This design was run with a modified .lib file in place of the original IHP SG13G2 PDK's. Gate delays, capacitances and power were changed (see the excerpt below), so these are not the results of the original IHP SG13G2. The PDK's .lef, .gds and wire RC files are unchanged.

`src/rtl/obuf_tag_sched_if.sv`:
```
// Handshake bundle between the output-buffer tag scheduler and its producer/consumer stages.
interface obuf_tag_sched_if #(
    parameter int unsigned TAG_W = 1
);
    logic             tag_req;
    logic             tag_ready;
    logic [TAG_W-1:0] tag_id;
    logic             tag_flush;
    logic             ldmem_tag_done;
    logic             ldmem_tag_ready;
    logic [TAG_W-1:0] ldmem_tag;
    logic             compute_tag_done;
    logic             compute_tag_ready;
    logic [TAG_W-1:0] compute_tag;
    logic             stmem_tag_done;
    logic             stmem_tag_ready;
    logic [TAG_W-1:0] stmem_tag;
    logic [TAG_W:0]   free_count;

    modport slave (
        input  tag_req, tag_flush, ldmem_tag_done, compute_tag_done, stmem_tag_done,
        output tag_ready, tag_id, ldmem_tag_ready, ldmem_tag, compute_tag_ready,
               compute_tag, stmem_tag_ready, stmem_tag, free_count
    );

    modport master (
        output tag_req, tag_flush, ldmem_tag_done, compute_tag_done, stmem_tag_done,
        input  tag_ready, tag_id, ldmem_tag_ready, ldmem_tag, compute_tag_ready,
               compute_tag, stmem_tag_ready, stmem_tag, free_count
    );
endinterface

```
`src/rtl/obuf_tag_sched.sv`:
```
// Rotating output-buffer tag scheduler: each tag walks FREE->LDMEM->COMPUTE->(STMEM)->FREE
// in strict pointer order, with compute passes repeating until the tag is flushed.
module obuf_tag_sched #(
    parameter int unsigned NUM_TAGS      = 2,
    parameter int unsigned TAG_W         = 1,
    parameter bit          STORE_ENABLED = 1'b1
) (
    input  logic              clk,
    input  logic              reset,
    obuf_tag_sched_if.slave   bus
);

    localparam int unsigned CNT_W = TAG_W + 1;

    localparam logic [1:0] ST_FREE    = 2'd0;
    localparam logic [1:0] ST_LDMEM   = 2'd1;
    localparam logic [1:0] ST_COMPUTE = 2'd2;
    localparam logic [1:0] ST_STMEM   = 2'd3;

    logic [1:0]          r_state [NUM_TAGS];
    logic [NUM_TAGS-1:0] r_flush;
    logic [TAG_W-1:0]    r_alloc_ptr;
    logic [TAG_W-1:0]    r_ldmem_ptr;
    logic [TAG_W-1:0]    r_compute_ptr;
    logic [TAG_W-1:0]    r_stmem_ptr;

    logic [1:0]          w_state_nxt [NUM_TAGS];
    logic [NUM_TAGS-1:0] w_flush_nxt;
    logic [TAG_W-1:0]    w_alloc_ptr_nxt;
    logic [TAG_W-1:0]    w_ldmem_ptr_nxt;
    logic [TAG_W-1:0]    w_compute_ptr_nxt;
    logic [TAG_W-1:0]    w_stmem_ptr_nxt;

    logic                w_tag_ready;
    logic                w_ldmem_ready;
    logic                w_compute_ready;
    logic                w_stmem_ready;
    logic                w_alloc_hs;
    logic                w_ldmem_hs;
    logic                w_compute_hs;
    logic                w_stmem_hs;
    logic [TAG_W-1:0]    w_flush_tgt;
    logic                w_flush_hit;
    logic                w_compute_flush;
    logic [CNT_W-1:0]    w_free_cnt;

    assign w_tag_ready     = (r_state[r_alloc_ptr]   == ST_FREE);
    assign w_ldmem_ready   = (r_state[r_ldmem_ptr]   == ST_LDMEM);
    assign w_compute_ready = (r_state[r_compute_ptr] == ST_COMPUTE);
    assign w_stmem_ready   = (r_state[r_stmem_ptr]   == ST_STMEM);

    assign w_alloc_hs   = bus.tag_req          && w_tag_ready;
    assign w_ldmem_hs   = bus.ldmem_tag_done   && w_ldmem_ready;
    assign w_compute_hs = bus.compute_tag_done && w_compute_ready;
    assign w_stmem_hs   = bus.stmem_tag_done   && w_stmem_ready;

    // Flush always names the most recently allocated tag; a same-cycle flush counts for the compute done.
    assign w_flush_tgt     = r_alloc_ptr - TAG_W'(1);
    assign w_flush_hit     = bus.tag_flush && (r_state[w_flush_tgt] != ST_FREE);
    assign w_compute_flush = r_flush[r_compute_ptr] ||
                             (w_flush_hit && (w_flush_tgt == r_compute_ptr));

    // Next-state: each handshake owns a distinct tag, so the updates never collide.
    always_comb begin
        w_state_nxt       = r_state;
        w_flush_nxt       = r_flush;
        w_alloc_ptr_nxt   = r_alloc_ptr;
        w_ldmem_ptr_nxt   = r_ldmem_ptr;
        w_compute_ptr_nxt = r_compute_ptr;
        w_stmem_ptr_nxt   = r_stmem_ptr;

        if (w_flush_hit) begin
            w_flush_nxt[w_flush_tgt] = 1'b1;
        end
        if (w_alloc_hs) begin
            w_state_nxt[r_alloc_ptr] = ST_LDMEM;
            w_flush_nxt[r_alloc_ptr] = 1'b0;
            w_alloc_ptr_nxt          = r_alloc_ptr + TAG_W'(1);
        end
        if (w_ldmem_hs) begin
            w_state_nxt[r_ldmem_ptr] = ST_COMPUTE;
            w_ldmem_ptr_nxt          = r_ldmem_ptr + TAG_W'(1);
        end
        if (w_compute_hs && w_compute_flush) begin
            w_state_nxt[r_compute_ptr] = STORE_ENABLED ? ST_STMEM : ST_FREE;
            w_flush_nxt[r_compute_ptr] = 1'b0;
            w_compute_ptr_nxt          = r_compute_ptr + TAG_W'(1);
        end
        if (w_stmem_hs) begin
            w_state_nxt[r_stmem_ptr] = ST_FREE;
            w_stmem_ptr_nxt          = r_stmem_ptr + TAG_W'(1);
        end
    end

    always_ff @(posedge clk or posedge reset) begin
        if (reset) begin
            for (int unsigned i = 0; i < NUM_TAGS; i++) begin
                r_state[i] <= ST_FREE;
            end
            r_flush       <= '0;
            r_alloc_ptr   <= '0;
            r_ldmem_ptr   <= '0;
            r_compute_ptr <= '0;
            r_stmem_ptr   <= '0;
        end else begin
            r_state       <= w_state_nxt;
            r_flush       <= w_flush_nxt;
            r_alloc_ptr   <= w_alloc_ptr_nxt;
            r_ldmem_ptr   <= w_ldmem_ptr_nxt;
            r_compute_ptr <= w_compute_ptr_nxt;
            r_stmem_ptr   <= w_stmem_ptr_nxt;
        end
    end

    always_comb begin
        w_free_cnt = '0;
        for (int unsigned i = 0; i < NUM_TAGS; i++) begin
            if (r_state[i] == ST_FREE) begin
                w_free_cnt = w_free_cnt + CNT_W'(1);
            end
        end
    end

    assign bus.tag_ready         = w_tag_ready;
    assign bus.tag_id            = r_alloc_ptr;
    assign bus.ldmem_tag_ready   = w_ldmem_ready;
    assign bus.ldmem_tag         = r_ldmem_ptr;
    assign bus.compute_tag_ready = w_compute_ready;
    assign bus.compute_tag       = r_compute_ptr;
    assign bus.stmem_tag_ready   = w_stmem_ready;
    assign bus.stmem_tag         = r_stmem_ptr;
    assign bus.free_count        = w_free_cnt;

endmodule

```
`src/flat_wrapper.sv`:
```
// flat-port wrapper written by rule: the top's interface ports become plain ports
module obuf_tag_sched_flat 
#(
    parameter int unsigned NUM_TAGS      = 2,
    parameter int unsigned TAG_W         = 1,
    parameter bit          STORE_ENABLED = 1'b1
)
  (clk, reset, bus_tag_req, bus_tag_flush, bus_ldmem_tag_done, bus_compute_tag_done, bus_stmem_tag_done, bus_tag_ready, bus_tag_id, bus_ldmem_tag_ready, bus_ldmem_tag, bus_compute_tag_ready, bus_compute_tag, bus_stmem_tag_ready, bus_stmem_tag, bus_free_count);
  obuf_tag_sched_if #(.TAG_W(TAG_W)) bus_i ();
  input  logic clk;
  input  logic reset;
  input wire logic [$bits(bus_i.tag_req)-1:0] bus_tag_req;
  input wire logic [$bits(bus_i.tag_flush)-1:0] bus_tag_flush;
  input wire logic [$bits(bus_i.ldmem_tag_done)-1:0] bus_ldmem_tag_done;
  input wire logic [$bits(bus_i.compute_tag_done)-1:0] bus_compute_tag_done;
  input wire logic [$bits(bus_i.stmem_tag_done)-1:0] bus_stmem_tag_done;
  output wire logic [$bits(bus_i.tag_ready)-1:0] bus_tag_ready;
  output wire logic [$bits(bus_i.tag_id)-1:0] bus_tag_id;
  output wire logic [$bits(bus_i.ldmem_tag_ready)-1:0] bus_ldmem_tag_ready;
  output wire logic [$bits(bus_i.ldmem_tag)-1:0] bus_ldmem_tag;
  output wire logic [$bits(bus_i.compute_tag_ready)-1:0] bus_compute_tag_ready;
  output wire logic [$bits(bus_i.compute_tag)-1:0] bus_compute_tag;
  output wire logic [$bits(bus_i.stmem_tag_ready)-1:0] bus_stmem_tag_ready;
  output wire logic [$bits(bus_i.stmem_tag)-1:0] bus_stmem_tag;
  output wire logic [$bits(bus_i.free_count)-1:0] bus_free_count;
  assign bus_i.tag_req = bus_tag_req;
  assign bus_i.tag_flush = bus_tag_flush;
  assign bus_i.ldmem_tag_done = bus_ldmem_tag_done;
  assign bus_i.compute_tag_done = bus_compute_tag_done;
  assign bus_i.stmem_tag_done = bus_stmem_tag_done;
  assign bus_tag_ready = bus_i.tag_ready;
  assign bus_tag_id = bus_i.tag_id;
  assign bus_ldmem_tag_ready = bus_i.ldmem_tag_ready;
  assign bus_ldmem_tag = bus_i.ldmem_tag;
  assign bus_compute_tag_ready = bus_i.compute_tag_ready;
  assign bus_compute_tag = bus_i.compute_tag;
  assign bus_stmem_tag_ready = bus_i.stmem_tag_ready;
  assign bus_stmem_tag = bus_i.stmem_tag;
  assign bus_free_count = bus_i.free_count;
  obuf_tag_sched #(.NUM_TAGS(NUM_TAGS), .TAG_W(TAG_W), .STORE_ENABLED(STORE_ENABLED)) u_core (.clk(clk), .reset(reset), .bus(bus_i));
endmodule
```
`config.mk`:
```
export PLATFORM = ihp-sg13g2
export DESIGN_NAME = obuf_tag_sched_flat
export DESIGN_NICKNAME = d
export VERILOG_FILES = /design/src/rtl/obuf_tag_sched_if.sv /design/src/rtl/obuf_tag_sched.sv /design/src/flat_wrapper.sv
export SDC_FILE = /design/constraint.sdc
export NUM_CORES = 1
export LEC_CHECK = 0
export BUFFER_PORTS_ARGS = -buffer_cell sg13g2_buf_2
export CORE_AREA = 30 30 93 96
export CTS_BUF_LIST = sg13g2_buf_4 sg13g2_buf_8
export DETAILED_ROUTE_END_ITERATION = 6
export DIE_AREA = 0 0 123 126
export LIB_FILES = /design/modified/sg13g2_stdcell_typ_1p20V_25C.lib
export PLACE_DENSITY = 0.5
export SYNTH_ARGS = -nofsm -noshare
export SYNTH_HDL_FRONTEND = slang
export SYNTH_SLANG_ARGS = --single-unit
export TNS_END_PERCENT = 30
```
`constraint.sdc`:
```
create_clock -name clk -period 0.9 [get_ports clk]
set_input_delay 0.18 -clock clk [delete_from_list [all_inputs] [get_ports clk]]
set_output_delay 0.18 -clock clk [all_outputs]
set_load 0.05 [all_outputs]
```
`ihp-sg13g2_excerpts/config.mk`:
```
# From ihp-sg13g2/config.mk (excerpt)
# A value set with ?= is a default, which the design's own settings replace.
export DONT_USE_CELLS += \
sg13g2_lgcp_1 \
sg13g2_sighold \
sg13g2_slgcp_1 \
sg13g2_dfrbp_2
export IO_PLACER_V ?= Metal2
export IO_PLACER_H ?= Metal3
export MIN_ROUTING_LAYER    ?= Metal2
export MAX_ROUTING_LAYER    ?= Metal5
```
`ihp-sg13g2_excerpts/tech.lef`:
```
# From ihp-sg13g2/lef/sg13g2_tech.lef (excerpt)
LAYER Metal1
  TYPE ROUTING ;
  DIRECTION HORIZONTAL ;
  PITCH 0.42 ;
  WIDTH 0.16 ;
END Metal1
LAYER Metal2
  TYPE ROUTING ;
  DIRECTION VERTICAL ;
  PITCH 0.48 ;
  WIDTH 0.20 ;
END Metal2
LAYER Metal3
  TYPE ROUTING ;
  DIRECTION HORIZONTAL ;
  PITCH 0.42 ;
  WIDTH 0.20 ;
END Metal3
LAYER Metal4
  TYPE ROUTING ;
  DIRECTION VERTICAL ;
  PITCH 0.48 ;
  WIDTH 0.20 ;
END Metal4
LAYER Metal5
  TYPE ROUTING ;
  DIRECTION HORIZONTAL ;
  PITCH 0.42 ;
  WIDTH 0.20 ;
END Metal5
# From ihp-sg13g2/lef/sg13g2_stdcell.lef (excerpt)
SITE CoreSite
  CLASS CORE ;
  SIZE 0.48 BY 3.78 ;
END CoreSite
```
`ihp-sg13g2_excerpts/setRC.tcl`:
```
# From ihp-sg13g2/setRC.tcl (excerpt)
# Resistance in kohm and capacitance in pF, per um of wire. Final timing uses extracted values instead.
set_layer_rc -layer Metal2 -resistance 2.53519E-03 -capacitance 1.69121E-04
set_layer_rc -layer Metal3 -resistance 1.54329E-03 -capacitance 1.82832E-04
set_layer_rc -layer Metal4 -resistance 6.31424E-04 -capacitance 1.66454E-04
set_layer_rc -layer Metal5 -resistance 6.84051E-04 -capacitance 8.57431E-05
set_wire_rc -signal -resistance 2.07259E-03 -capacitance 1.73072E-04
set_wire_rc -clock -resistance 2.48603E-03 -capacitance 1.44812E-04
```
`ihp-sg13g2_excerpts/modified/cells.lib`:
```
/* Modified .lib (not the original IHP SG13G2 values) */
/* Excerpt of the modified library that the flow read. Cells: for some kinds of gate, the type with
   the most instances after synthesis (run 1). It also covers part of the worst setup path after
   layout (run 1). Delay tables are given for some arcs of that path, cut to the rows and columns
   near its slews and loads. The other tables are samples, cut to their first index points. Other
   cells, attributes and tables are omitted. */
/* /design/modified/sg13g2_stdcell_typ_1p20V_25C.lib (modified) */
library (sg13g2_stdcell_typ_1p20V_25C) {
  delay_model : table_lookup;
  capacitive_load_unit (1,pf);
  leakage_power_unit : "1pW";
  time_unit : "1ns";
  voltage_unit : "1V";
  input_threshold_pct_fall : 50;
  input_threshold_pct_rise : 50;
  nom_voltage : 1.2;
  output_threshold_pct_fall : 50;
  output_threshold_pct_rise : 50;
  slew_lower_threshold_pct_fall : 20;
  slew_lower_threshold_pct_rise : 20;
  slew_upper_threshold_pct_fall : 80;
  slew_upper_threshold_pct_rise : 80;
  power_lut_template (POWER_7x7ds1) {
    variable_1 : input_transition_time;
    variable_2 : total_output_net_capacitance;
  }
  lu_table_template (TIMING_DELAY_7x7ds1) {
    variable_1 : input_net_transition;
    variable_2 : total_output_net_capacitance;
  }
  power_lut_template (passive_POWER_7x1ds1) {
    variable_1 : input_transition_time;
  }
  cell (sg13g2_a21oi_1) {
    area : 9.072;
    cell_leakage_power : 76.6996;
    pin (Y) {
      direction : "output";
      function : "!((A1*A2)+B1)";
      max_capacitance : 0.3;
      timing () {
        related_pin : "A1";
        timing_sense : negative_unate;
        timing_type : combinational;
        cell_rise (TIMING_DELAY_7x7ds1) {
          index_1 ("0.0186, 0.0966");
          index_2 ("0.001, 0.0234");
          values ( \
            "0.0417501, 0.159046", \
            "0.0646565, 0.187934" \
          );
        }
      }
      internal_power () {
        related_pin : "B1";
        rise_power (POWER_7x7ds1) {
          index_1 ("0.0186, 0.0966, 0.174");
          index_2 ("0.001, 0.0234, 0.039");
          values ( \
            "0.00368198, 0.00441662, 0.00434885", \
            "0.00358439, 0.00400802, 0.00408687", \
            "0.00383723, 0.00388233, 0.00398003" \
          );
        }
      }
    }
    pin (A1) {
      direction : "input";
      capacitance : 0.00304406;
    }
    pin (A2) {
      direction : "input";
      capacitance : 0.00307998;
    }
    pin (B1) {
      direction : "input";
      capacitance : 0.00290707;
    }
  }
  cell (sg13g2_and3_1) {
    area : 12.7008;
    cell_leakage_power : 68.9311;
    pin (X) {
      direction : "output";
      function : "(A*B*C)";
      max_capacitance : 0.3;
      timing () {
        related_pin : "A";
        timing_sense : positive_unate;
        timing_type : combinational;
        cell_rise (TIMING_DELAY_7x7ds1) {
          index_1 ("0.0186, 0.0966, 0.174");
          index_2 ("0.001, 0.0234");
          values ( \
            "0.0710213, 0.130751", \
            "0.096143, 0.156276", \
            "0.114431, 0.175777" \
          );
        }
      }
    }
    pin (A) {
      direction : "input";
      capacitance : 0.00301751;
    }
    pin (B) {
      direction : "input";
      capacitance : 0.00299215;
    }
    pin (C) {
      direction : "input";
      capacitance : 0.00300175;
    }
  }
  cell (sg13g2_buf_1) {
    area : 7.2576;
    pin (X) {
      direction : "output";
      function : "A";
      max_capacitance : 0.3;
      timing () {
        related_pin : "A";
        timing_sense : positive_unate;
        timing_type : combinational;
        cell_rise (TIMING_DELAY_7x7ds1) {
          index_1 ("0.0966, 0.174");
          index_2 ("0.001, 0.0234, 0.039");
          values ( \
            "0.0821446, 0.147736, 0.190946", \
            "0.10275, 0.169071, 0.2122" \
          );
        }
      }
    }
    pin (A) {
      direction : "input";
      capacitance : 0.00208232;
    }
  }
  cell (sg13g2_buf_8) {
    area : 23.5872;
    pin (X) {
      direction : "output";
      function : "A";
      max_capacitance : 2.4;
      timing () {
        related_pin : "A";
        timing_sense : positive_unate;
        timing_type : combinational;
        cell_rise (TIMING_DELAY_7x7ds1) {
          index_1 ("0.0186, 0.0966, 0.174");
          index_2 ("0.001, 0.1872");
          values ( \
            "0.0553117, 0.127424", \
            "0.0927417, 0.166018", \
            "0.117093, 0.192313" \
          );
        }
      }
    }
    pin (A) {
      direction : "input";
      capacitance : 0.00788052;
    }
  }
  cell (sg13g2_dfrbpq_1) {
    area : 48.9888;
    cell_leakage_power : 398.202;
    pin (Q) {
      direction : "output";
      function : "IQ";
      max_capacitance : 0.3;
    }
    pin (CLK) {
      direction : "input";
      capacitance : 0.00326822;
      internal_power () {
        rise_power (passive_POWER_7x1ds1) {
          index_1 ("0.0186, 0.0966");
          values ( \
            "0.0140294, 0.0135388" \
          );
        }
      }
    }
    pin (D) {
      direction : "input";
      capacitance : 0.00167515;
    }
    pin (RESET_B) {
      direction : "input";
      capacitance : 0.00600226;
    }
    ff (IQ,IQN) {
      clear : "RESET_B'";
      clocked_on : "CLK";
      next_state : "D";
    }
  }
  cell (sg13g2_dfrbpq_2) {
    area : 50.8032;
    pin (Q) {
      direction : "output";
      function : "IQ";
      max_capacitance : 0.6;
      timing () {
        related_pin : "CLK";
        timing_sense : non_unate;
        timing_type : rising_edge;
        cell_fall (TIMING_DELAY_7x7ds1) {
          index_1 ("0.0186, 0.0966, 0.174");
          index_2 ("0.001, 0.0468, 0.078");
          values ( \
            "0.136773, 0.187919, 0.216667", \
            "0.167586, 0.218673, 0.247452", \
            "0.188344, 0.239427, 0.26821" \
          );
        }
      }
    }
    pin (CLK) {
      direction : "input";
      capacitance : 0.00327929;
    }
    pin (D) {
      direction : "input";
      capacitance : 0.00167947;
    }
    pin (RESET_B) {
      direction : "input";
      capacitance : 0.00605425;
    }
    ff (IQ,IQN) {
      clear : "RESET_B'";
      clocked_on : "CLK";
      next_state : "D";
    }
  }
  cell (sg13g2_inv_1) {
    area : 5.4432;
    cell_leakage_power : 42.2121;
    pin (Y) {
      direction : "output";
      function : "!(A)";
      max_capacitance : 0.3;
      timing () {
        related_pin : "A";
        timing_sense : negative_unate;
        timing_type : combinational;
        cell_rise (TIMING_DELAY_7x7ds1) {
          index_1 ("0.0186, 0.0966, 0.174");
          index_2 ("0.001, 0.0234, 0.039");
          values ( \
            "0.0178913, 0.0738603, 0.111479", \
            "0.0346551, 0.11082, 0.149938", \
            "0.0430296, 0.140096, 0.183776" \
          );
        }
      }
    }
    pin (A) {
      direction : "input";
      capacitance : 0.00237998;
    }
  }
  cell (sg13g2_mux2_1) {
    area : 18.144;
    cell_leakage_power : 133.023;
    pin (X) {
      direction : "output";
      function : "(!S*A0)+(S*A1)";
      max_capacitance : 0.3;
      timing () {
        related_pin : "A0";
        timing_sense : positive_unate;
        timing_type : combinational;
        cell_rise (TIMING_DELAY_7x7ds1) {
          index_1 ("0.0186, 0.0966, 0.174");
          index_2 ("0.001, 0.0234, 0.039");
          values ( \
            "0.0855388, 0.162, 0.210062", \
            "0.12399, 0.200812, 0.248977", \
            "0.150155, 0.227944, 0.276265" \
          );
        }
      }
    }
    pin (A0) {
      direction : "input";
      capacitance : 0.0025303;
    }
    pin (A1) {
      direction : "input";
      capacitance : 0.002625;
    }
    pin (S) {
      direction : "input";
      capacitance : 0.00459578;
    }
  }
  cell (sg13g2_nand2_1) {
    area : 7.2576;
    cell_leakage_power : 41.4353;
    pin (Y) {
      direction : "output";
      function : "!(A*B)";
      max_capacitance : 0.3;
      timing () {
        related_pin : "A";
        timing_sense : negative_unate;
        timing_type : combinational;
        cell_rise (TIMING_DELAY_7x7ds1) {
          index_1 ("0.0186, 0.0966");
          index_2 ("0.001, 0.0234, 0.039");
          values ( \
            "0.0297606, 0.113787, 0.170426", \
            "0.0572543, 0.169662, 0.228321" \
          );
        }
      }
    }
    pin (A) {
      direction : "input";
      capacitance : 0.00277049;
    }
    pin (B) {
      direction : "input";
      capacitance : 0.002859;
    }
  }
  cell (sg13g2_nor2_1) {
    area : 7.2576;
    cell_leakage_power : 58.0465;
    pin (Y) {
      direction : "output";
      function : "!(A+B)";
      max_capacitance : 0.3;
    }
    pin (A) {
      direction : "input";
      capacitance : 0.00322312;
    }
    pin (B) {
      direction : "input";
      capacitance : 0.0030942;
    }
  }
  cell (sg13g2_nor2_2) {
    area : 10.8864;
    pin (Y) {
      direction : "output";
      function : "!(A+B)";
      max_capacitance : 0.3;
      timing () {
        related_pin : "A";
        timing_sense : negative_unate;
        timing_type : combinational;
        cell_rise (TIMING_DELAY_7x7ds1) {
          index_1 ("0.0186, 0.0966");
          index_2 ("0.001, 0.0234, 0.039");
          values ( \
            "0.0571222, 0.153994, 0.219762", \
            "0.0909557, 0.198502, 0.265424" \
          );
        }
      }
    }
    pin (A) {
      direction : "input";
      capacitance : 0.00615152;
    }
    pin (B) {
      direction : "input";
      capacitance : 0.00594058;
    }
  }
  cell (sg13g2_o21ai_1) {
    area : 9.072;
    cell_leakage_power : 98.7792;
    pin (Y) {
      direction : "output";
      function : "!((A1+A2)*B1)";
      max_capacitance : 0.3;
      timing () {
        related_pin : "A1";
        timing_sense : negative_unate;
        timing_type : combinational;
        cell_rise (TIMING_DELAY_7x7ds1) {
          index_1 ("0.0186, 0.0966, 0.174");
          index_2 ("0.001, 0.0234, 0.039");
          values ( \
            "0.0681783, 0.2281, 0.337604", \
            "0.0972553, 0.261153, 0.370945", \
            "0.116162, 0.28944, 0.399635" \
          );
        }
      }
      internal_power () {
        related_pin : "B1";
        rise_power (POWER_7x7ds1) {
          index_1 ("0.0186, 0.0966");
          index_2 ("0.001, 0.0234");
          values ( \
            "0.0027273, 0.00355435", \
            "0.00248032, 0.00317425" \
          );
        }
      }
    }
    pin (A1) {
      direction : "input";
      capacitance : 0.00354013;
    }
    pin (A2) {
      direction : "input";
      capacitance : 0.00350763;
    }
    pin (B1) {
      direction : "input";
      capacitance : 0.00337011;
    }
  }
  cell (sg13g2_or2_2) {
    area : 10.8864;
    cell_leakage_power : 139.539;
    pin (X) {
      direction : "output";
      function : "(A+B)";
      max_capacitance : 0.6;
      timing () {
        related_pin : "A";
        timing_sense : positive_unate;
        timing_type : combinational;
        cell_rise (TIMING_DELAY_7x7ds1) {
          index_1 ("0.0186, 0.0966, 0.174");
          index_2 ("0.001, 0.0468");
          values ( \
            "0.0585881, 0.121605", \
            "0.0951474, 0.15884", \
            "0.120122, 0.1857" \
          );
        }
      }
    }
    pin (A) {
      direction : "input";
      capacitance : 0.0027017;
    }
    pin (B) {
      direction : "input";
      capacitance : 0.00251199;
    }
  }
  cell (sg13g2_xnor2_1) {
    area : 14.5152;
    cell_leakage_power : 91.5405;
    pin (Y) {
      direction : "output";
      function : "!(A^B)";
      max_capacitance : 0.3;
      timing () {
        related_pin : "B";
        timing_sense : non_unate;
        timing_type : combinational;
        cell_rise (TIMING_DELAY_7x7ds1) {
          index_1 ("0.0186, 0.0966");
          index_2 ("0.001, 0.0234");
          values ( \
            "0.0490256, 0.187418", \
            "0.0784567, 0.224872" \
          );
        }
      }
    }
    pin (A) {
      direction : "input";
      capacitance : 0.00449743;
    }
    pin (B) {
      direction : "input";
      capacitance : 0.00407065;
    }
  }
}
```
The following results are with the modified .lib, not the original.
== Cells and area after synthesis (run 1), for the excerpt's cell types ==
Cells by type
  dfrbpq_1: count 10, area of all instances 489.9 µm²
  a21oi_1: count 10, area of all instances 90.7 µm²
  nand2_1: count 7, area of all instances 50.8 µm²
  o21ai_1: count 6, area of all instances 54.4 µm²
  nor2_1: count 6, area of all instances 43.5 µm²
  inv_1: count 5, area of all instances 27.2 µm²
  and3_1: count 2, area of all instances 25.4 µm²
  mux2_1: count 1, area of all instances 18.1 µm²
  xnor2_1: count 1, area of all instances 14.5 µm²
  nor2_2: count 1, area of all instances 10.9 µm²
  or2_2: count 1, area of all instances 10.9 µm²
  types not in the excerpt (12): count 21, area of all instances 239.5 µm²
  total: count 71, area of all instances 1075.9 µm²

== Cell delays on the worst setup path of the routed design (run 1) ==
Extracted parasitics: loads include the wires, and delays are computed at the effective capacitance, not at the whole load.
Start of the path
  kind: reg2out
  launch clock arrival: 0.1654 ns
Arcs
  dfrbpq_2: arc CLK to Q, edge in and out rise to fall, wire delay to the input 0.0000 ns, input slew 0.0407 ns, fanout 5, output load 0.0231 pF, cell delay 0.1701 ns
  nor2_2: arc A to Y, edge in and out fall to rise, wire delay to the input 0.0002 ns, input slew 0.0393 ns, fanout 3, output load 0.0147 pF, cell delay 0.1271 ns
  buf_1: arc A to X, edge in and out rise to rise, wire delay to the input 0.0001 ns, input slew 0.1124 ns, fanout 1, output load 0.0071 pF, cell delay 0.1043 ns
  xnor2_1: arc B to Y, edge in and out rise to rise, wire delay to the input 0.0001 ns, input slew 0.0403 ns, fanout 1, output load 0.0084 pF, cell delay 0.1036 ns
  buf_8: arc A to X, edge in and out rise to rise, wire delay to the input 0.0000 ns, input slew 0.1015 ns, fanout 1, output load 0.0550 pF, cell delay 0.1150 ns
At the end point
  arrival: 0.7870 ns
  data required time: 0.7200 ns
  slack: -0.0670 ns

The following results are with the modified .lib, not the original.
==> metrics.md, run 1 <==
| Metric | Value |
|---|---|
| CP bufs+invs | 2 |
| DRC | 0 |
| Final min period | 0.967 ns |
| Worst r2r src | u_core.r_state[2]$_DFF_PP0_ |
| Distinct cells, synth | 23 |
| CTS buffer count | 3 |
| First-pass iteration count of the detailed router | 4 |
| Final cell count without fillers | 105 |
| Synthesized Nets | 78 |
| Post-Syn Area per Cell | 15.2 um2 |
| Antenna diode count | 0 |
| Delay-heaviest family, CP | buffers and inverters |
| Worst Clk Skew | 0.00415 ns |
| Placed insts | 94 |
| Largest net degree at the start of global routing | 8 |
| Pwr Density | 706 nW/um2 |
| Cell row count | 17 |
| Fmax | 1030 MHz |
| Cell Chain, Critical Path | nor2_2 > buf_1 > xnor2_1 > buf_8 |
| Setup ws final | -0.0670 ns |
| Routed wire length | 2580 um |
| Post-synth top flop | dfrbpq_1 |
| GP Congestion | 0.486 |
| Layout Nets | 113 |
| Worst R2R End | u_core.r_flush[0]$_DFF_PP0_ |
| WL/cell | 24.6 um |
| TritonCTS clock tree | built |
| Largest area contributor in the netlist | dfrbpq_1 |
| Min Hold Slack | 0.204 ns |
| GRT overflow | 0 |
| Crit path kind | register to output port |
| Layout Utilization | 36.6% |
| Final period util | 107% |
| Initial antenna violation count | 0 |
| Mapped Area | 1080 um2 |
| Die Span Y | 126 um |
| Final setup TNS | -0.316 ns |
| Die width | 123 um |
| Post-CTS Hold Buffers | 0 |
| WHS Path Cells | 3 |
| CTS clk-pin slew, worst paths | 0.05 ns |
| Syn Inst Count | 71 |
| Failing checks | setup timing |
| Sequential fraction of the synthesis area | 45.5% |
| Total GRT Usage | 2.35% |
| FF/Latch Area | 497 um2 |
| Slew margin rel. | 90.0% |
| Pin slew with the least headroom to its limit | 0.251 ns |
| First-pass GRT wire length | 3970 um |
| Setup violators final | 6 |
| Top-area cell type share of the netlist area | 45.5% |
| Core Footprint | 4010 um2 |
| Count of max-cap constraint violations | 0 |
| Area of the multi-input gates | 577 um2 |
| Die area | 15,500 um2 |
| Crit path max fanout | 5 |
| Max Slew Vio Count | 0 |
| Worst path arrival time | 0.79 ns |
| VDD IR max | 0.0156 V |
| RSZ-0062 raised after global routing | yes |
| Via density | 5.54 |
| # H-tree levels | 1 |
| Post-synth top cells | a21oi_1 (10), dfrbpq_1 (10), nand2_1 (7) |
| Port bufs | 16 |
| Leakage | 124 nW |
| Hold endpoint | u_core.bus.ldmem_tag$_DFFE_PP0P_ |
| Flop2flop setup slack | 0.02 ns |
| Critical path endpoint category | output port |
| Io pins | 17 |
| Synth-to-Final Area Change | 36.4% |
| Yosys warnings | 1 |
| HP Start | bus_ldmem_tag_done |
| CTS sink count | 10 |
| Worst path required time | 0.72 ns |
| Layout filler cell count | 272 |
| Largest cells by area after synthesis | dfrbpq_1 (46%), a21oi_1 (8.4%), o21ai_1 (5.1%), nand2_1 (4.7%), nor2_1 (4.0%) |
| CTS root buf | buf_4 |
| Run status | finished, violations left |
| CP max stage delay | 0.17 ns |
| Vias in the first global route | 617 |
| Vias | 582 |
| Hold/Removal Path Class | primary input to register |
| Clock tree buffer depth | 2 |
| Share of layout cells above drive strength 1 | 39.0% |
| Post-route ant nets | 0 |
| Startpoint types | register |
| Tap cells | 0 |
| Initial core utilization | 26.8% |
| Final HPWL DP | 2040 um |
| Final Hold Vio Count | 0 |
| Total chip power | 1.04 mW |
| Worst skew pair latency | 0.17 ns |
| 1st-iter DRT viols | 37 |
| Synth Register Bits | 10 |
| Worst reg-to-reg path cell count | 4 |
| Max-fanout violation count | 0 |
| CP max stage cell | dfrbpq_2 |
registers in the layout, indices dropped and copies added, names as in the netlist:
register	cells
u_core.bus.compute_tag	1
u_core.bus.ldmem_tag	1
u_core.r_flush	2
u_core.bus.stmem_tag	1
u_core.bus.tag_id	1
u_core.r_state	4
cell usage in the layout (no fill, tap or decap), types with 2 or more instances in the layout:
cell type / n
nand2_2: 3
o21ai_1: 6
dfrbpq_1: 6
buf_4: 6
and2_1: 2
buf_2: 16
nor2b_1: 2
a21oi_1: 10
nor2_1: 6
nand2_1: 4
dfrbpq_2: 4
nor3_2: 2
nand2b_1: 3
inv_1: 6
and3_1: 2
buf_1: 8
buf_8: 3
nand3_1: 3
nor2b_2: 3
per-layer routing:
metal | vias to the layer above | global-route usage [%] | wire length (um)
Metal1 | 320 | - | -
Metal2 | 252 | 6.10 | 1500
Metal3 | 10 | 3.60 | 1050
Metal4 | 0 | 0 | 28
Metal5 | - | 0 | 0
area by class of cell:
cell class	instances	area share [%]
Inverter	5	1.85
Sequential cell	10	33.9
Timing Repair Buffer	30	21.6
Clock buffer	3	2.97
Multi-Input combinational cell	56	39.3
Clock inverter	1	0.371
worst register-to-register path, stage by stage (launching register included):
cell,delay (ns)
dfrbpq_2,0.18
nand2b_2,0.15
buf_2,0.09
nor4_2,0.21
nor3_1,0.14
metrics by stage:
step           cell area (um2)  worst slack, ns
2_1_floorplan             1080          -0.0352
3_3_place_gp              1290          0.00883
3_5_place_dp              1290        0.0000477
4_1_cts                   1450          -0.0715
5_1_grt                   1470           -0.129
6_report                  1470          -0.0670
worst max path at each step:
stage,from,end,cells after the start
2_1_floorplan,u_core.r_state[2]$_DFF_PP0_,bus_compute_tag_ready,2
3_3_place_gp,bus_tag_flush,u_core.r_flush[0]$_DFF_PP0_,4
3_5_place_dp,bus_tag_flush,u_core.r_flush[0]$_DFF_PP0_,4
4_1_cts,u_core.r_state[1]$_DFF_PP0_,bus_compute_tag_ready,4
5_1_grt,u_core.r_state[1]$_DFF_PP0_,bus_compute_tag_ready,4
6_report,u_core.r_state[1]$_DFF_PP0_,bus_free_count[0],4
report_power, final:
group | switching [mW] | internal, mW | total (mW)
clock network | 0.109 | 0.136 | 0.246
registers | 0.00221 | 0.747 | 0.749
logic | 0.0230 | 0.0186 | 0.0415
repair_timing:
action,in CTS,in global routing
resized for setup,15,4
setup endpoints to repair,6,8
pin swaps,3,4
setup buffers,6,1
logic make-up (layout without fill, tap and decap cells):
family                 count (synthesis)  after routing  share of synthesized area [%]
XOR/XNOR                               1              1                           1.35
multiplexers                           1              1                           1.69
flip-flops                            10             10                           45.5
AND/OR/NAND/NOR                       36             36                           33.1
AO/OA/AOI/OAI                         18             18                           15.8
buffers and inverters                  5             39                           2.53
Note: power is estimated with default switching activity, not from simulation.
==> run 2, diff against run 1 <==
Settings changed: SETUP_SLACK_MARGIN set to 0.02.
The following results are with the modified .lib, not the original.
==> metrics.md, run 2 (same netlist as run 1, synthesis figures left out) <==
| Metric | Value |
|---|---|
| Startpoint types | register |
| CTS buffer count | 3 |
| WL/cell | 24.6 um |
| Worst path required time | 0.72 ns |
| Post-CTS Hold Buffers | 0 |
| Layout Utilization | 36.8% |
| Total GRT Usage | 2.35% |
| Vias in the first global route | 617 |
| Die Span Y | 126 um |
| CTS clk-pin slew, worst paths | 0.05 ns |
| VDD IR max | 0.0156 V |
| CTS root buf | buf_4 |
| Crit path kind | register to output port |
| Max-fanout violation count | 0 |
| Worst path arrival time | 0.79 ns |
| Via density | 5.55 |
| Largest net degree at the start of global routing | 8 |
| Final Hold Vio Count | 0 |
| Worst Clk Skew | 0.00415 ns |
| Die width | 123 um |
| RSZ-0062 raised after global routing | yes |
| Total chip power | 1.04 mW |
| Fmax | 1030 MHz |
| Antenna diode count | 0 |
| GRT overflow | 0 |
| Share of layout cells above drive strength 1 | 40.0% |
| Layout filler cell count | 271 |
| Io pins | 17 |
| Most frequent cells in the layout | buf_2 (15), a21oi_1 (10), buf_1 (8), buf_4 (7) |
| Reg with most FFs | u_core.r_state |
| Clock tree buffer depth | 2 |
| Initial core utilization | 26.8% |
| Hold/Removal Path Class | primary input to register |
| Pwr Density | 701 nW/um2 |
| Routed wire length | 2580 um |
| Synth-to-Final Area Change | 37.3% |
| Initial antenna violation count | 0 |
| Biggest regs | u_core.r_state x4, u_core.r_flush x2 |
| Critical path endpoint category | output port |
| DRC | 0 |
| Max FFs per register | 4 |
| Final HPWL DP | 2040 um |
| Worst skew pair latency | 0.17 ns |
| CP max stage delay | 0.17 ns |
| First-pass iteration count of the detailed router | 4 |
| Most common cell after layout, fill and taps aside | buf_2 |
| Final cell count without fillers | 105 |
| Tap cells | 0 |
| Post-route ant nets | 0 |
| Slew margin rel. | 90.0% |
| First-pass GRT wire length | 3970 um |
| Layout Nets | 113 |
| Port bufs | 16 |
| Final period util | 107% |
| Flop2flop setup slack | 0.01 ns |
| Cell row count | 17 |
| Failing checks | setup timing |
| Vias | 583 |
| # H-tree levels | 1 |
| Setup ws final | -0.0669 ns |
| Die area | 15,500 um2 |
| Leakage | 124 nW |
| Core Footprint | 4010 um2 |
| Final min period | 0.967 ns |
| Pin slew with the least headroom to its limit | 0.251 ns |
| Crit path max fanout | 5 |
| Count of max-cap constraint violations | 0 |
| Setup violators final | 6 |
| GP Congestion | 0.486 |
| TritonCTS clock tree | built |
| Placed insts | 94 |
| CP max stage cell | dfrbpq_2 |
| Max Slew Vio Count | 0 |
| Cell Chain, Critical Path | nor2_2 > buf_1 > xnor2_1 > buf_8 |
| CTS sink count | 10 |
| Run status | finished, violations left |
| 1st-iter DRT viols | 31 |
## run 2: final timing paths
path                                              from                                to  depth (start not counted)
min                                 bus_ldmem_tag_done  u_core.bus.ldmem_tag$_DFFE_PP0P_                          3
min reg2reg                u_core.r_flush[0]$_DFF_PP0_       u_core.r_flush[0]$_DFF_PP0_                          2
min in group asynchronous                        reset       u_core.r_flush[1]$_DFF_PP0_                          2
max in group asynchronous                        reset       u_core.r_state[1]$_DFF_PP0_                          3
max                        u_core.r_state[1]$_DFF_PP0_                 bus_free_count[0]                          4
max reg2reg                u_core.r_state[2]$_DFF_PP0_       u_core.r_flush[0]$_DFF_PP0_                          4
## run 2: critical path: cells and delay by family (launching register included)
kind / cells / cell delay (ns)
xor gates and xnor gates: 1 / 0.10
buffers and inverters: 2 / 0.21
DFF: 1 / 0.17
and+or+nand+nor: 1 / 0.13
## run 2: layout make-up
class | count | area (um2) | area share (%)
multi-input combinational | 56 | 581 | 39.3
clock inverter | 1 | 5.44 | 0.369
timing repair buffer | 30 | 323 | 21.9
clock buffer | 3 | 43.5 | 2.95
sequential | 10 | 497 | 33.7
inverter | 5 | 27.2 | 1.84
## run 2: per-layer routing
metal   track usage (%)  vias to the layer above  wire length [um]
Metal1                -                      320                 -
Metal2             6.10                      253              1500
Metal3             3.60                       10              1050
Metal4                0                        0                28
Metal5                0                        -                 0
## run 2: timing repair
item                       CTS  global route
pin swaps                    4             3
setup buffers                6             1
setup endpoints to repair    6             8
gates resized for setup     15             6
## run 2: through the flow
step	worst slack [ns]	instance area, um2	TNS [ns]	hold slack, ns
after global routing	-0.129	1480	-0.864	0.210
final	-0.0669	1480	-0.306	0.204
after detailed placement	0.0000477	1290	0	0.275
after global placement	0.00883	1290	0	0.269
after floorplan	-0.0352	1080	-0.0613	0.255
after CTS	-0.0715	1450	-0.342	0.200
## run 2: where the power goes
part / switching [mW] / total (mW) / internal [mW]
Combinational: 0.0230 / 0.0416 / 0.0186
Clock: 0.109 / 0.246 / 0.136
Sequential: 0.00221 / 0.749 / 0.747
==> run 3, diff against run 2 <==
Settings changed: PLACE_DENSITY 0.5 to 0.45.
The following results are with the modified .lib, not the original.
==> metrics.md, run 3 (same netlist as run 1, synthesis figures left out) <==
| Metric | Value |
|---|---|
| Worst r2r src | u_core.r_state[2]$_DFF_PP0_ |
| Worst R2R End | u_core.r_flush[0]$_DFF_PP0_ |
| Layout Utilization | 36.6% |
| Die Span Y | 126 um |
| Worst reg-to-reg path cell count | 4 |
| Final cell count without fillers | 104 |
| Max FFs per register | 4 |
| Share of layout cells above drive strength 1 | 39.4% |
| Via density | 5.60 |
| Critical path endpoint category | output port |
| Vias | 582 |
| Port bufs | 16 |
| GP Congestion | 0.492 |
| Routed wire length | 2500 um |
| Final period util | 108% |
| Pwr Density | 704 nW/um2 |
| 1st-iter DRT viols | 31 |
| Min Hold Slack | 0.211 ns |
| Metal4 wire length | 26 um |
| First-pass GRT wire length | 3820 um |
| First-pass iteration count of the detailed router | 4 |
| Io pins | 17 |
| Fmax | 1030 MHz |
| Clock tree buffer depth | 2 |
| VDD IR max | 0.00657 V |
| Leakage | 126 nW |
| Layout filler cell count | 266 |
| Max Slew Vio Count | 0 |
| Antenna diode count | 0 |
| Setup crit start | u_core.r_state[1]$_DFF_PP0_ |
| Biggest regs | u_core.r_state x4, u_core.r_flush x2 |
| Worst slack at placement | 0.0202 ns |
| Tap cells | 0 |
| Crit path max fanout | 4 |
| Run status | finished, violations left |
| Worst path arrival time | 0.79 ns |
| Fin area | 1470 um2 |
| Final min period | 0.972 ns |
| Max-fanout violation count | 0 |
| CTS root buf | buf_4 |
| Crit path kind | register to output port |
| Initial antenna violation count | 0 |
| Placed cell area | 1270 um2 |
| Worst skew pair latency | 0.17 ns |
| WL Metal3 | 1120 um |
| Setup ws final | -0.0716 ns |
| Largest net degree at the start of global routing | 8 |
| RSZ-0062 raised after global routing | yes |
| Setup violators final | 6 |
| # H-tree levels | 1 |
| Hold/Removal Path Class | primary input to register |
| WL/cell | 24.0 um |
| Placed insts | 93 |
| Die area | 15,500 um2 |
| Worst setup path end | bus_compute_tag_ready |
| Vias in the first global route | 616 |
| Final setup TNS | -0.283 ns |
| TritonCTS clock tree | built |
| Pin slew with the least headroom to its limit | 0.223 ns |
| Final Hold Vio Count | 0 |
| Die width | 123 um |
| Synth-to-Final Area Change | 36.3% |
| CTS sink count | 10 |
| Startpoint types | register |
| GRT overflow | 0 |
| Most common cell after layout, fill and taps aside | buf_2 |
| Most frequent cells in the layout | buf_2 (15), a21oi_1 (10), buf_4 (7), buf_1 (7) |
| Core Footprint | 4010 um2 |
| CTS buffer count | 3 |
| Worst path required time | 0.72 ns |
| Slew margin rel. | 91.1% |
| Reg with most FFs | u_core.r_state |
| DRC | 0 |
| Total GRT Usage | 2.25% |
| CTS clk-pin slew, worst paths | 0.04 ns |
| Cell row count | 17 |
| Post-route ant nets | 0 |
| DRT Metal2 WL | 1350 um |
| Flop2flop setup slack | 0.03 ns |
| Count of max-cap constraint violations | 0 |
| Final HPWL DP | 1980 um |
| Total chip power | 1.03 mW |
| Failing checks | setup timing |
| Worst Clk Skew | 0.00175 ns |
| Layout Nets | 112 |
| Initial core utilization | 26.8% |
[run 3: final cells by class]
cell class	instances	area, um2	area share (%)
multi-input combinational	56	577	39.4
inverter	5	27.2	1.86
sequential	10	497	33.9
clock buffer	3	43.5	2.97
clock inverter	1	5.44	0.371
timing repair buffer	29	316	21.5
[run 3: routing by layer]
layer	part of all wire (%)	vias up	GRT usage, %
Metal4	1.0	0	0
Metal1	-	320	-
Metal3	45	8	3.94
Metal5	0	-	0
Metal2	54	254	5.20
[run 3: what timing repair did]
action | 4_1_cts | 5_1_grt
hold endpoints to repair | 0 | 0
endpoints found under the setup margin | 6 | 8
gates cloned | 0 | 0
pin swaps | 4 | 4
resized for setup | 18 | 4
hold buffers | 0 | 0
setup buffers | 5 | 2
[run 3: worst min path at each step]
stage / slack [ns] / cells past startpoint / endpoint / startpoint
2_1_floorplan: 0.26 / 2 / u_core.r_flush[0]$_DFF_PP0_ / u_core.r_flush[0]$_DFF_PP0_
3_3_place_gp: 0.27 / 2 / u_core.r_flush[0]$_DFF_PP0_ / u_core.r_flush[0]$_DFF_PP0_
3_5_place_dp: 0.28 / 2 / u_core.r_flush[0]$_DFF_PP0_ / u_core.r_flush[0]$_DFF_PP0_
4_1_cts: 0.21 / 3 / u_core.bus.ldmem_tag$_DFFE_PP0P_ / bus_ldmem_tag_done
5_1_grt: 0.22 / 3 / u_core.bus.ldmem_tag$_DFFE_PP0P_ / bus_ldmem_tag_done
6_report: 0.21 / 3 / u_core.bus.ldmem_tag$_DFFE_PP0P_ / bus_ldmem_tag_done
[run 3: power by group]
| group | switching (mW) | internal (mW) | total, mW |
|---|---|---|---|
| clock | 0.108 | 0.136 | 0.244 |
| sequential | 0.00195 | 0.747 | 0.749 |
| combinational | 0.0234 | 0.0164 | 0.0399 |
| total | 0.133 | 0.899 | 1.03 |
[run 3: worst max-delay path, stage by stage, from the launching register on]
cell      delay, ns
dfrbpq_2       0.17
nor2b_2        0.18
nand2_2        0.08
o21ai_1        0.05
buf_4          0.15
